<file path="config.mk">
export PLATFORM = asap7
export DESIGN_NAME = move_cmd_queue
export DESIGN_NICKNAME = d
export VERILOG_FILES = /design/src/rtl/tetris_input_pkg.sv /design/src/rtl/cmd_fifo.sv /design/src/rtl/move_cmd_queue.sv
export SDC_FILE = /design/constraint.sdc
export NUM_CORES = 1
export LEC_CHECK = 0
export ABC_AREA = 0
export BUFFER_PORTS_ARGS = -buffer_cell BUFx3_ASAP7_75t_R
export CAP_MARGIN = 15
export CORE_MARGIN = 1
export CORE_UTILIZATION = 57
export CORNER = TC
export CTS_CLUSTER_DIAMETER = 10
export DETAILED_ROUTE_END_ITERATION = 10
export GPL_ROUTABILITY_DRIVEN = 1
export PLACE_DENSITY = 0.91
export REMOVE_ABC_BUFFERS = 1
export SYNTH_ARGS = -nofsm -noshare
export SYNTH_HDL_FRONTEND = slang
export SYNTH_HIERARCHICAL = 1
export SYNTH_MINIMUM_KEEP_SIZE = 0
export SYNTH_SLANG_ARGS = --single-unit
</file>
<file path="constraint.sdc">
# times in ps, capacitances in fF
create_clock -name clk -period 426 [get_ports clk]
set_clock_uncertainty 15 [all_clocks]
set_input_delay 85.2 -clock clk [delete_from_list [all_inputs] [get_ports clk]]
set_output_delay 85.2 -clock clk [all_outputs]
set_load 0.5 [all_outputs]
</file>
<file path="src/rtl/tetris_input_pkg.sv">
// Shared move-command encodings and pending-bit layout for the button input path.
// Pending bits are indexed by command code, so a code selects its own pending bit.
package tetris_input_pkg;

  localparam int CMD_W = 2;

  localparam logic [CMD_W-1:0] CMD_DOWN   = 2'd0;
  localparam logic [CMD_W-1:0] CMD_ROTATE = 2'd1;
  localparam logic [CMD_W-1:0] CMD_RIGHT  = 2'd2;
  localparam logic [CMD_W-1:0] CMD_LEFT   = 2'd3;

  localparam int IDX_DOWN   = 0;
  localparam int IDX_ROTATE = 1;
  localparam int IDX_RIGHT  = 2;
  localparam int IDX_LEFT   = 3;

  // Fixed priority rotate > left > right > down; returns CMD_DOWN when nothing is pending.
  function automatic logic [CMD_W-1:0] prio_sel(input logic [3:0] pend);
    if (pend[IDX_ROTATE])     prio_sel = CMD_ROTATE;
    else if (pend[IDX_LEFT])  prio_sel = CMD_LEFT;
    else if (pend[IDX_RIGHT]) prio_sel = CMD_RIGHT;
    else                      prio_sel = CMD_DOWN;
  endfunction

endpackage

</file>
<file path="src/rtl/cmd_fifo.sv">
// Generic synchronous FIFO: registered storage, 1-cycle write-to-read, no fall-through.
// Push is refused when full unless a pop happens on the same edge; flush empties it.
module cmd_fifo #(
  parameter int DEPTH = 4,
  parameter int WIDTH = 2,
  parameter int CNT_W = $clog2(DEPTH) + 1
) (
  input  logic             clk,
  input  logic             rst,
  input  logic             push,
  input  logic [WIDTH-1:0] push_dat,
  input  logic             pop,
  input  logic             flush,
  output logic [WIDTH-1:0] pop_dat,
  output logic             full,
  output logic             empty,
  output logic [CNT_W-1:0] count
);

  localparam int PTR_W = $clog2(DEPTH);

  logic [WIDTH-1:0] mem [DEPTH];
  logic [PTR_W-1:0] wr_ptr;
  logic [PTR_W-1:0] rd_ptr;
  logic             do_push;
  logic             do_pop;

  assign full    = (count == CNT_W'(DEPTH));
  assign empty   = (count == '0);
  assign do_pop  = pop && !empty;
  assign do_push = push && (!full || do_pop);
  // Head forced to zero when empty so stale storage never shows on the output.
  assign pop_dat = empty ? '0 : mem[rd_ptr];

  always_ff @(posedge clk) begin
    if (rst || flush) begin
      wr_ptr <= '0;
      rd_ptr <= '0;
      count  <= '0;
    end else begin
      if (do_push) wr_ptr <= wr_ptr + PTR_W'(1);
      if (do_pop)  rd_ptr <= rd_ptr + PTR_W'(1);
      case ({do_push, do_pop})
        2'b10:   count <= count + CNT_W'(1);
        2'b01:   count <= count - CNT_W'(1);
        default: count <= count;
      endcase
    end
  end

  always_ff @(posedge clk) begin
    if (do_push && !rst && !flush) mem[wr_ptr] <= push_dat;
  end

endmodule

</file>
<file path="src/rtl/move_cmd_queue.sv">
// Latches button pulses, serialises them by priority into a FIFO, 2-cycle press-to-valid.
// Full FIFO holds pending bits (repeat presses merge); optional CMD_DROP_CNT_EN counts merges.
module move_cmd_queue
  import tetris_input_pkg::*;
#(
  parameter int DEPTH = 4,
  parameter int CNT_W = $clog2(DEPTH) + 1
) (
  input  logic             clk,
  input  logic             rst,
  input  logic             down_signal,
  input  logic             rotate_signal,
  input  logic             right_signal,
  input  logic             left_signal,
  input  logic             flush,
  output logic             cmd_valid,
  output logic [CMD_W-1:0] cmd_code,
  input  logic             cmd_ready,
  output logic [CNT_W-1:0] cmd_count
`ifdef CMD_DROP_CNT_EN
  ,
  output logic [7:0]       drop_count
`endif
);

  logic [3:0]       pending;
  logic [3:0]       pulses;
  logic [3:0]       commit_mask;
  logic [CMD_W-1:0] commit_code;
  logic             commit;
  logic             pop;
  logic             fifo_full;
  logic             fifo_empty;

  assign pulses      = {left_signal, right_signal, rotate_signal, down_signal};
  assign pop         = cmd_valid && cmd_ready;
  assign commit      = (|pending) && (!fifo_full || pop) && !flush;
  assign commit_code = prio_sel(pending);
  assign cmd_valid   = !fifo_empty;

  always_comb begin
    commit_mask = '0;
    if (commit) commit_mask[commit_code] = 1'b1;
  end

  // OR-ing pulses in after the clear lets a press on the committing bit survive.
  always_ff @(posedge clk) begin
    if (rst || flush) pending <= '0;
    else              pending <= (pending & ~commit_mask) | pulses;
  end

  cmd_fifo #(
    .DEPTH (DEPTH),
    .WIDTH (CMD_W),
    .CNT_W (CNT_W)
  ) u_cmd_fifo (
    .clk      (clk),
    .rst      (rst),
    .push     (commit),
    .push_dat (commit_code),
    .pop      (pop),
    .flush    (flush),
    .pop_dat  (cmd_code),
    .full     (fifo_full),
    .empty    (fifo_empty),
    .count    (cmd_count)
  );

`ifdef CMD_DROP_CNT_EN
  logic [3:0] merged;
  logic [2:0] merge_sum;
  logic [8:0] drop_sum;

  assign merged    = pulses & pending & ~commit_mask;
  assign merge_sum = {2'b0, merged[0]} + {2'b0, merged[1]} + {2'b0, merged[2]} + {2'b0, merged[3]};
  assign drop_sum  = {1'b0, drop_count} + {6'b0, merge_sum};

  // Flush discards the cycle's pulses, so they are not merges; the count itself survives.
  always_ff @(posedge clk) begin
    if (rst)         drop_count <= '0;
    else if (!flush) drop_count <= drop_sum[8] ? 8'hFF : drop_sum[7:0];
  end
`endif

endmodule

</file>
# Word-level counts from Yosys, hierarchy flattened

Memory sizes are Yosys's and may differ from the RTL's. A register that Yosys moved wholly into a read port is not among the register bits.
Cells that the tools add are included.

Register bits: 11
Memory bits (writable): 8
Input port bits: 8
Output and inout port bits: 6
Word-level logic and storage cells: 47
Memories kept: 1

Add/subtract/negate cells: 4
$lt $le $gt $ge: 2
Eq/ne operators: 3
Muxes and demuxes: 12
Bitwise gates (word level): 3
Reduce and logical (&&, ||, !) cells: 18

Memories:

| name           | words | width | read ports | clocked after memory_dff | write ports | RTL line       | text |
|---|---|---|---|---|---|---|---|
| u_cmd_fifo.mem | 4     | 2     | 1          | 1                        | 1           | cmd_fifo.sv:22 | `logic [WIDTH-1:0] mem [DEPTH];` |

Operators with widths:

| operator                                                                     | number |
|---|---|
| 2-bit two-way mux                                                            | 6 |
| 1-bit logical AND                                                            | 8 |
| 3-bit case mux with 2 select lines                                           | 1 |
| 2-bit by 1-bit adder with 2-bit output, second input constant                | 2 |
| 4-bit AND                                                                    | 1 |
| 1-bit zero test                                                              | 4 |
| 4-bit two-way mux                                                            | 1 |
| 4-bit NOT                                                                    | 1 |
| 4-bit OR                                                                     | 1 |
| 4-bit OR reduction                                                           | 1 |
| 3-bit by 1-bit adder with 3-bit output, second input constant                | 1 |
| 3-bit equality test, second input constant                                   | 1 |
| 3-bit zero test                                                              | 1 |
| 1-bit logical OR                                                             | 3 |
| 2-bit by 3-bit less-than comparator with 1-bit output, second input constant | 1 |
| 1-bit two-way mux                                                            | 3 |
| 3-bit by 1-bit subtractor with 3-bit output, second input constant           | 1 |
| 1-bit demux with 2-bit select                                                | 1 |
| 2-bit by 1-bit equality test with 1-bit output, second input constant        | 1 |
| 2-bit equality test, second input constant                                   | 1 |
| 2-bit by 1-bit >= comparator with 1-bit output, second input constant        | 1 |
| 2-bit nonzero test                                                           | 1 |

# Longest topological paths before layout

Gate-level depths: netlist of the first run.

Word-level depth: 11
Mapped depth: 12
Depth with buffers taken out: 10

# Modules after synthesis

The synthesis of the first run kept the hierarchy.

By module, submodules not included:

| module         | instances | cells an instance | area each (um^2) |
|---|---|---|---|
| cmd_fifo       | 1         | 107               | 13.312 |
| move_cmd_queue | 1         | 26                | 2.989 |

# Worst setup path after synthesis of the first run

OpenSTA, ideal clock, no wires.

Kind: register to register
Start: register u_cmd_fifo.count[0]
End: register u_cmd_fifo.count[2]
Library setup time: 20.7 ps
Arrival: 311.7 ps
Setup slack: 78.7 ps
Cell stages (with the launch flop): 12
Buffers on the path: 1
Clock period less this slack: 347.3 ps
Path through: DFFHQNx1 > INVx4 > OR3x2 > INVx4 > OA21x2 > OR3x1 > INVx1 > BUFx3 > INVx1 > OR3x1 > NAND2x1 > AND4x1

Word-level cells in the longest chain between the ends: 9
Elaborated cells on any way between the ends: 17
Those cells by class: add/sub (2); eq/ne (3); mux (1); reduce/logical (11)

Ends and longest elaborated chain:

| item                                                                                  | RTL line             | text |
|---|---|---|
| from (decl)                                                                           | cmd_fifo.sv:17       | `output logic [CNT_W-1:0] count` |
| from (signal assigned)                                                                | cmd_fifo.sv:44       | `2'b10: count <= count + CNT_W'(1);` |
| from (signal assigned)                                                                | cmd_fifo.sv:45       | `2'b01: count <= count - CNT_W'(1);` |
| from (signal assigned)                                                                | cmd_fifo.sv:46       | `default: count <= count;` |
| 3-bit zero test *                                                                     | cmd_fifo.sv:29       | `assign empty = (count == '0);` |
| net fifo_empty                                                                        | move_cmd_queue.sv:33 | `logic fifo_empty;` |
| 1-bit zero test *                                                                     | move_cmd_queue.sv:39 | `assign cmd_valid = !fifo_empty;` |
| 1-bit logical AND *                                                                   | move_cmd_queue.sv:36 | `assign pop = cmd_valid && cmd_ready;` |
| 1-bit logical OR *                                                                    | move_cmd_queue.sv:37 | `assign commit = (\|pending) && (!fifo_full \|\| pop) && !flush;` |
| 1-bit logical AND * (2 in series)                                                     | move_cmd_queue.sv:37 |  |
| net commit                                                                            | move_cmd_queue.sv:30 | `logic commit;` |
| 1-bit logical AND *                                                                   | cmd_fifo.sv:31       | `assign do_push = push && (!full \|\| do_pop);` |
| 2-bit by 1-bit equality test with 1-bit output or 2-bit equality test (tied branches) | cmd_fifo.sv:43       | `case ({do_push, do_pop})` |
| 3-bit case mux with 2 select lines or 2-bit nonzero test (tied branches)              | --                   |  |

The timed path passes the listed nets; every way through them passes the cells marked *.
A chain may end at the register's enable or synchronous reset.

# Worst setup path after layout of the first run

Start: register u_cmd_fifo.count[2]
End: memory u_cmd_fifo.mem[3][0]

Word-level cells in the longest chain between the ends: 11
Elaborated cells on any way between the ends: 15
Those cells by class: eq/ne (1); mux (2); reduce/logical (12)

Ends and longest elaborated chain:

| item                                    | RTL line             | text |
|---|---|---|
| 3-bit zero test                         | cmd_fifo.sv:29       |  |
| net fifo_empty                          | move_cmd_queue.sv:33 |  |
| 1-bit zero test                         | move_cmd_queue.sv:39 |  |
| 1-bit logical AND                       | move_cmd_queue.sv:36 |  |
| 1-bit logical OR                        | move_cmd_queue.sv:37 |  |
| 1-bit logical AND (2 in series)         | move_cmd_queue.sv:37 |  |
| net commit                              | move_cmd_queue.sv:30 |  |
| 1-bit logical AND                       | cmd_fifo.sv:31       |  |
| 1-bit logical AND (2 in series)         | cmd_fifo.sv:52       | `if (do_push && !rst && !flush) mem[wr_ptr] <= push_dat;` |
| 1-bit two-way mux                       | cmd_fifo.sv:52       |  |
| 1-bit two-way mux (implied by the code) | cmd_fifo.sv:52       |  |
| to (decl)                               | cmd_fifo.sv:22       |  |

The timed path passes the listed nets, and every way through them passes these cells.

==> results of run 1 <==
worst max-delay path, cell delays in order (launching register included):
cell and delay [ps]:
DFFHQNx1 92, INVx8 17, OR3x2 26, INVx4 10
OA21x2 30, OR3x1 31, INVx1 37, INVx1 26
OR4x1 48, OR4x1 42, OA21x2 20
cells in the mapped netlist:
master / count / area share, %
OR3x1: 7 / 3.8
OAI21x1: 2 / 1.4
DFFHQNx1: 21 / 38
AND2x2: 1 / 0.54
INVx2: 1 / 0.36
AND4x1: 7 / 4.4
NAND2x1: 8 / 4.3
NOR2x1: 2 / 1.1
INVx8: 1 / 0.89
OR5x1: 1 / 0.72
OR3x2: 2 / 1.3
BUFx2: 3 / 1.3
OA211x2: 7 / 5.0
AND2x4: 1 / 0.89
AO21x1: 6 / 3.2
BUFx3: 1 / 0.54
XOR2x1: 1 / 1.1
XNOR2x2: 1 / 0.98
BUFx12f: 1 / 1.6
AND3x1: 9 / 4.8
OR4x1: 8 / 5.0
INVx4: 2 / 1.1
INVx1: 19 / 5.1
AOI21x1: 2 / 1.4
OA21x2: 17 / 11
OR2x2: 1 / 0.54
INVx3: 1 / 0.45
where the power goes:
| part | internal, mW | total [mW] | switching [mW] |
|---|---|---|---|
| Clock | 0.00961 | 0.0267 | 0.0171 |
| Sequential | 0.0614 | 0.0632 | 0.00173 |
| Combinational | 0.00751 | 0.0137 | 0.00622 |
cell usage in the layout, fill, tap and decap left out, types with 4 or more instances in the layout:
master | synthesis | routed
OR3x1 | 7 | 7
NAND2x1 | 8 | 8
OR4x1 | 8 | 8
AND4x1 | 7 | 7
BUFx2 | 3 | 4
AND3x1 | 9 | 9
AO21x1 | 6 | 6
INVx1 | 19 | 19
BUFx3 | 1 | 13
OA21x2 | 17 | 17
DFFHQNx1 | 21 | 21
OA211x2 | 7 | 7
stage by stage:
step	cells	cell area (µm²)	power [mW]	setup WS (ps)
finish	183	18.3	0.104	32.6
global route	183	18.3	0.106	18.7
CTS	183	18.3	0.104	36.1
detailed placement	179	18.0	0.0795	40.3
global placement	179	18.0	0.0791	47.9
floorplan	128	15.7	0.0762	60.0
cell families (layout without fill, tap and decap cells):
group | after synthesis | count (layout)
compound gates | 34 | 34
xor+xnor | 2 | 2
buf+inv | 29 | 41
flops | 21 | 21
simple gates | 47 | 47
path summary, 6_finish.rpt:
check	startpoint	endpoint	slack, ps
worst max register to register	u_cmd_fifo/count[2]	u_cmd_fifo/mem[3][0]	33
worst min-delay path	rotate_signal	pending[1]	39
worst max-delay path	u_cmd_fifo/count[2]	u_cmd_fifo/mem[3][0]	33
worst min register to register	u_cmd_fifo/mem[3][1]	u_cmd_fifo/mem[3][1]	51
layout make-up:
cell class / instances / area, µm² / area share, %
clock buffers: 4 / 0.292 / 1.60
multi-input cells: 83 / 8.33 / 45.6
inverters: 24 / 1.28 / 7.02
well taps: 38 / 1.11 / 6.07
repair buffers: 13 / 1.14 / 6.23
flip-flops and latches: 21 / 6.12 / 33.5
per-layer routing:
layer / wire length, µm / vias to the layer above / global-route usage, %
M2: 101 / 598 / 14.6
M6: 0 / 0 / 0
M4: 23 / 11 / 2.33
M1: - / 483 / -
M3: 142 / 61 / 15.3
M5: 5 / 0 / 1.40
M7: 0 / - / 0
sequential cells by signal (all words and copies together) (netlist names), named ones only:
| signal | cells |
|---|---|
| u_cmd_fifo/mem | 8 |
| u_cmd_fifo/wr_ptr | 2 |
| u_cmd_fifo/count | 3 |
| u_cmd_fifo/rd_ptr | 2 |
| pending | 4 |
==> results.toml, run 1 <==
[finish]
post-route-util_pct = 67.3
area_delta_synth_final_pct = 12.1
nFillCells = 161
antennaDiodeCount = 0
nNetsFinal = 154
drive_gt1_share_pct = 35.9

[timing]
drv_slew = 0
rsz0062_at_grt = "no"
fin_crit_ps = 393
setup-tns-final_ps = 0
worst_hold_slack_ps = 38.6
setup_viol = 0
max_freq_mhz = 2540
max_slew_margin_pct = 71.3
post-route-period-util_pct = 92.3
hold_viol_final = 0
tightest_slew_ps = 91.9

[yosys]
synth_compound_area_share_pct = 21.7
synth_xor_xnor_area_share_pct = 2.06
yosysWarnings = 33
yosysUniqueCellTypes = 27
syn_inst = 133
synthAdderAreaFrac_pct = 0
avgSynthCellArea_um2 = 0.123
ys_seq_area_share_pct = 37.6
synth-simple-area-share_pct = 27.3
ys_ff_latch = 21
synth_comb_area_leader = "simple AND/OR/NAND/NOR gates"
netlist_area_um2 = 16.3

[die]
core-area_um2 = 27.1
ios = 14
dieWidth_um = 7.35
num_rows = 19
dieArea_um2 = 54.0
start_util_pct = 60.0
die_y_um = 7.35

[global_routing]
grt_overflow_total = 0
grt_pass1_vias = 1153
grt_usage_pct = 6.98
grt_max_degree = 12
grt_first_pass_wirelength_um = 478

[power_and_ir_drop]
p_per_area_nw_per_um2 = 5670
leakagePower_nw = 18.1
peakVddDrop_v = 0.00310

[route]
wl_um = 272
ant_nets = 0
first_iter_violations = 53
num_vias = 1153
post_drt_wl_per_cell_um = 1.49
firstDrtPassIters = 4
vias_per_cell = 6.30
drt_drc_violations_left = 0

[place]
hpwl_um = 214
gp_congestion = 0.501
port-buffer-count = 13

[clock_network]
cts_tree = "built"
clock_latency_ps = 47
ctsHtreeMaxLevel = 1
cts_resized = 0
root_buffer = "BUFx2"
hold_buffers = 0
clockBufferDepth = 2
postCtsSetupBuffers = 0
numCtsBuffers = 3
path_clk_slew_ps = 36
cts.sinks = 21

[hold_path]
hold_class = "in2reg"
hold_path_depth = 2

[critical_path]
path_class = "reg2reg"
end_kind = "register"
cp-start-kind = "register"
worstPathRequired_ps = 458
critPathMaxFanout = 10
arrival_ps = 426
worstRegToRegCells = 10

[run_status]
outcome = "complete, no violations"

[run]
maxCapViolations = 0
(Power assumes the default switching activity.)
==> inputs of run 2 (changes only) <==
GPL_TIMING_DRIVEN = 0   (was default)
==> results.toml, run 2 (synthesis results as in run 1) <==
[die]
num_rows = 19
ios = 14
core-area_um2 = 27.1
start_util_pct = 60.0
die_y_um = 7.35
dieWidth_um = 7.35
dieArea_um2 = 54.0

[global_routing]
grt_max_degree = 12
grt_usage_pct = 6.15
grt_first_pass_wirelength_um = 418
grt_pass1_vias = 1049
grt_overflow_total = 0

[finish]
nNetsFinal = 154
design_area_um2 = 18.3
post-route-util_pct = 67.3
regMostFlops = "u_cmd_fifo/mem"
final_common_cell = "DFFHQNx1"
area_delta_synth_final_pct = 12.1
largest_reg_flops = 8
drive_gt1_share_pct = 35.9
antennaDiodeCount = 0
most-common-layout-cells = "DFFHQNx1, INVx1, OA21x2, BUFx3, AND3x1"
reg_top3 = "u_cmd_fifo/mem (8), pending (4), u_cmd_fifo/count (3)"

[clock_network]
root_buffer = "BUFx2"
hold_buffers = 0
path_clk_slew_ps = 35
clock_latency_ps = 46
clockBufferDepth = 2
numCtsBuffers = 3
ctsHtreeMaxLevel = 1
cts_tree = "built"
cts_resized = 0
cts.sinks = 21
postCtsSetupBuffers = 0

[timing]
setup_viol = 0
fin_crit_ps = 397
max_slew_margin_pct = 70.9
hold_viol_final = 0
post-route-period-util_pct = 93.3
drv_slew = 0
max_freq_mhz = 2520
worst_hold_slack_ps = 39.1
setup-tns-final_ps = 0
rsz0062_at_grt = "no"
tightest_slew_ps = 93.2

[route]
first_iter_violations = 10
post_drt_wl_per_cell_um = 1.38
num_vias = 1171
ant_nets = 0
drt_drc_violations_left = 0
vias_per_cell = 6.40
wl_um = 253
wl_m3_um = 123
top_layer = "M5"
dr_wl_m4_um = 26
firstDrtPassIters = 3
wirelength_m2_um = 94

[critical_path]
critPathTopFamily = "simple AND/OR/NAND/NOR gates"
path_cells = "INVx8 > OR3x2 > INVx4 > OA21x2 > OR3x1 > INVx1 > INVx1 > OR4x1 > OR4x1 > OA21x2"
arrival_ps = 430
end_kind = "register"
path_class = "reg2reg"
worstPathRequired_ps = 458
worstRegToRegCells = 10
critPathMaxFanout = 10
crit_cells = 10
critPathMaxStageDelay_ps = 92
cp-start-kind = "register"
cp_slowest_cell = "DFFHQNx1"
crit_buf_inv = 4

[power_and_ir_drop]
clkPwrFrac_pct = 25.8
p_seq_share_pct = 61.0
switching_share_pct = 24.1
p_comb_share_pct = 13.2
power.switching_mw = 0.0249
leakagePower_nw = 18.1
p_per_area_nw_per_um2 = 5670
peakVddDrop_v = 0.00315
internal_power_mw = 0.0786

[place]
hpwl_um = 199
port-buffer-count = 13
dpl_cell_area_um2 = 18.0
gp_congestion = 0.470

[run]
maxCapViolations = 0

[run_status]
outcome = "complete, no violations"

[hold_path]
hold_class = "in2reg"
hold_path_depth = 2
-- run 2: cell counts in the layout (fill, tap and decap cells not counted) --
Identical to the previous run, type by type.
-- run 2: power groups by stage --
stage	clock network, mW	logic (mW)	registers, mW
finish	0.0267	0.0137	0.0632
global route	0.0285	0.0143	0.0633
CTS	0.0270	0.0136	0.0632
detailed placement	0	0.0136	0.0658
global placement	0	0.0133	0.0658
floorplan	0	0.0105	0.0656
-- run 2: final timing paths --
kind                              from                    to  slack [ps]
setup reg to reg   u_cmd_fifo/count[2]  u_cmd_fifo/mem[3][1]          29
hold reg to reg   u_cmd_fifo/mem[3][1]  u_cmd_fifo/mem[3][1]          51
setup / recovery   u_cmd_fifo/count[2]  u_cmd_fifo/mem[3][1]          29
hold / removal            right_signal            pending[2]          39
-- run 2: metal layers --
layer / track usage, % / vias up
M1: - / 484
M2: 13.0 / 607
M3: 12.6 / 69
M4: 2.25 / 11
M5: 2.06 / 0
M6: 0 / 0
M7: 0 / -
-- run 2: cell type report --
type / count / area [µm²]
Fill cell: 138 / 8.88
Multi-Input combinational cell: 83 / 8.33
Sequential cell: 21 / 6.12
Inverter: 24 / 1.28
Timing Repair Buffer: 13 / 1.14
Tap cell: 38 / 1.11
Clock buffer: 4 / 0.292
-- run 2: stage by stage --
step	power [mW]	instances	setup slack, ps
after floorplan	0.0762	128	60.0
after global placement	0.0791	179	38.9
after detailed placement	0.0794	179	35.4
after CTS	0.104	183	31.1
after global routing	0.106	183	16.9
final	0.104	183	28.5
==> inputs of run 3 (changes only) <==
PLACE_DENSITY = 0.79   (was 0.91)
SYNTH_HIERARCHICAL = default   (was 1)
SYNTH_MINIMUM_KEEP_SIZE = default   (was 0)
==> results.toml, run 3 <==
[run_status]
outcome = "complete, no violations"

[yosys]
synth_top_area_share_pct = 36.6
yosysMostFrequentCell = "DFFHQNx1"
netlist_area_um2 = 16.7
syn_inst = 127
ys_ff_latch = 21
yosysWarnings = 1
synthTopCellsByCount = "DFFHQNx1, INVx1, OA21x2"
avgSynthCellArea_um2 = 0.132
synth_ff_type = "DFFHQNx1"
async_reset_ff_share_pct = 0
synth.largest_area_cell = "DFFHQNx1"
ys_seq_area_share_pct = 36.6
synth_area_leaders = "DFFHQNx1, OA21x2, AOI21x1"
yosysUniqueCellTypes = 29

[timing]
fin_crit_ps = 347
drv_slew = 0
tightest_slew_ps = 112
max_freq_mhz = 2880
setup_ws_ps = 78.5
post-route-period-util_pct = 81.6
setup-tns-final_ps = 0
max_slew_margin_pct = 65.0
setup_viol = 0
rsz0062_at_grt = "no"
hold_viol_final = 0

[power_and_ir_drop]
power.total_mw = 0.118
p_per_area_nw_per_um2 = 6490
leakagePower_nw = 16.3
peakVddDrop_v = 0.00442

[route]
ant_nets = 0
wl_um = 222
post_drt_wl_per_cell_um = 1.30
num_vias = 1039
vias_per_cell = 6.08
firstDrtPassIters = 2
first_iter_violations = 34
drt_drc_violations_left = 0

[place]
gp_congestion = 0.469
dp.cells = 167
port-buffer-count = 13
dp_slack_ps = 135
hpwl_um = 181

[clock_network]
ctsHtreeMaxLevel = 1
numCtsBuffers = 3
clockBufferDepth = 2
postCtsSetupBuffers = 0
cts.sinks = 21
hold_buffers = 0
clock_latency_ps = 46
cts_resized = 0
root_buffer = "BUFx2"
path_clk_slew_ps = 34
cts_tree = "built"

[finish]
post-route-util_pct = 66.5
fin_cells = 171
nNetsFinal = 142
regMostFlops = "u_cmd_fifo.mem"
antennaDiodeCount = 0
reg_top3 = "u_cmd_fifo.mem (8), pending (4), u_cmd_fifo.count (3)"
most-common-layout-cells = "DFFHQNx1, INVx1, BUFx3, OA21x2, AOI21x1"
drive_gt1_share_pct = 37.6
largest_reg_flops = 8
area_delta_synth_final_pct = 9.07
final_common_cell = "DFFHQNx1"

[hold_path]
hold_class = "reg2reg"

[critical_path]
path_cells = "NAND3x1 > OA21x2 > BUFx3"
critPathMaxFanout = 9
end_kind = "output pin"
critPathMaxStageDelay_ps = 88
critPathTopFamily = "flip-flops"
worstPathRequired_ps = 326
arrival_ps = 247
path_class = "reg2out"
crit_buf_inv = 1
cp-start-kind = "register"
cp_slowest_cell = "DFFHQNx1"

[die]
core-area_um2 = 27.4
start_util_pct = 60.9
dieWidth_um = 7.41
ios = 14
num_rows = 19
dieArea_um2 = 55.0
die_y_um = 7.41

[global_routing]
grt_usage_pct = 5.29
grt_overflow_total = 0
grt_pass1_vias = 996
grt_first_pass_wirelength_um = 392
grt_max_degree = 13

[run]
maxCapViolations = 0
[run 3: cell count changes after synthesis, sizes merged, moves of 4 or more]
cell | before | now
OR4 | 8 | 2
OR3 | 9 | 2
AOI21 | 2 | 9
INV | 24 | 13
BUF | 5 | 11
OA21 | 17 | 12
AND2 | 2 | 6
[run 3: metal layers]
| layer | vias up | wire, µm | global-route usage [%] |
|---|---|---|---|
| M2 | 543 | 82 | 10.4 |
| M7 | - | 0 | 0 |
| M4 | 10 | 15 | 2.05 |
| M3 | 34 | 116 | 11.2 |
| M1 | 452 | - | - |
| M6 | 0 | 0 | 0 |
| M5 | 0 | 7 | 2.01 |
[run 3: cells by family (layout without fill, tap and decap cells)]
family,Yosys count,count (layout),share of synthesized area [%]
buffers and inverters,24,30,9.51
DFF,21,21,36.6
AOI/OAI and AO/OA,37,37,25.5
xor gates and xnor gates,3,3,2.88
and+or+nand+nor,42,42,25.5
[run 3: power breakdown]
| group | switching [mW] | total (mW) | internal (mW) | leakage [nW] |
|---|---|---|---|---|
| Combinational | 0.00972 | 0.0220 | 0.0123 | 11.4 |
| Sequential | 0.00482 | 0.0698 | 0.0650 | 4.64 |
| Clock | 0.0169 | 0.0265 | 0.00961 | 0.273 |
[run 3: final timing paths]
kind                              from                    to  slack [ps]  cells past startpoint
hold reg to reg   u_cmd_fifo.mem[3][1]  u_cmd_fifo.mem[3][1]          35                      1
setup / recovery   u_cmd_fifo.count[0]           cmd_code[1]          79                      3
hold / removal    u_cmd_fifo.mem[3][1]  u_cmd_fifo.mem[3][1]          35                      1
setup reg to reg   u_cmd_fifo.count[0]  u_cmd_fifo.mem[2][0]         148                      4
[run 3: per-stage QoR]
step | hold WS, ps | cell area (µm²)
floorplan | 35.2 | 15.7
global placement | 37.1 | 17.9
detailed placement | 37.2 | 17.9
CTS | 35.9 | 18.2
global route | 35.6 | 18.2
finish | 35.4 | 18.2
[run 3: cell type report]
cell class                 instances  area (µm²)
fill                             163        9.20
multi-input combinational         82        9.00
sequential                        21        6.12
timing repair buffer              13        1.14
tap                               38        1.11
inverter                          13       0.569
clock buffer                       4       0.292
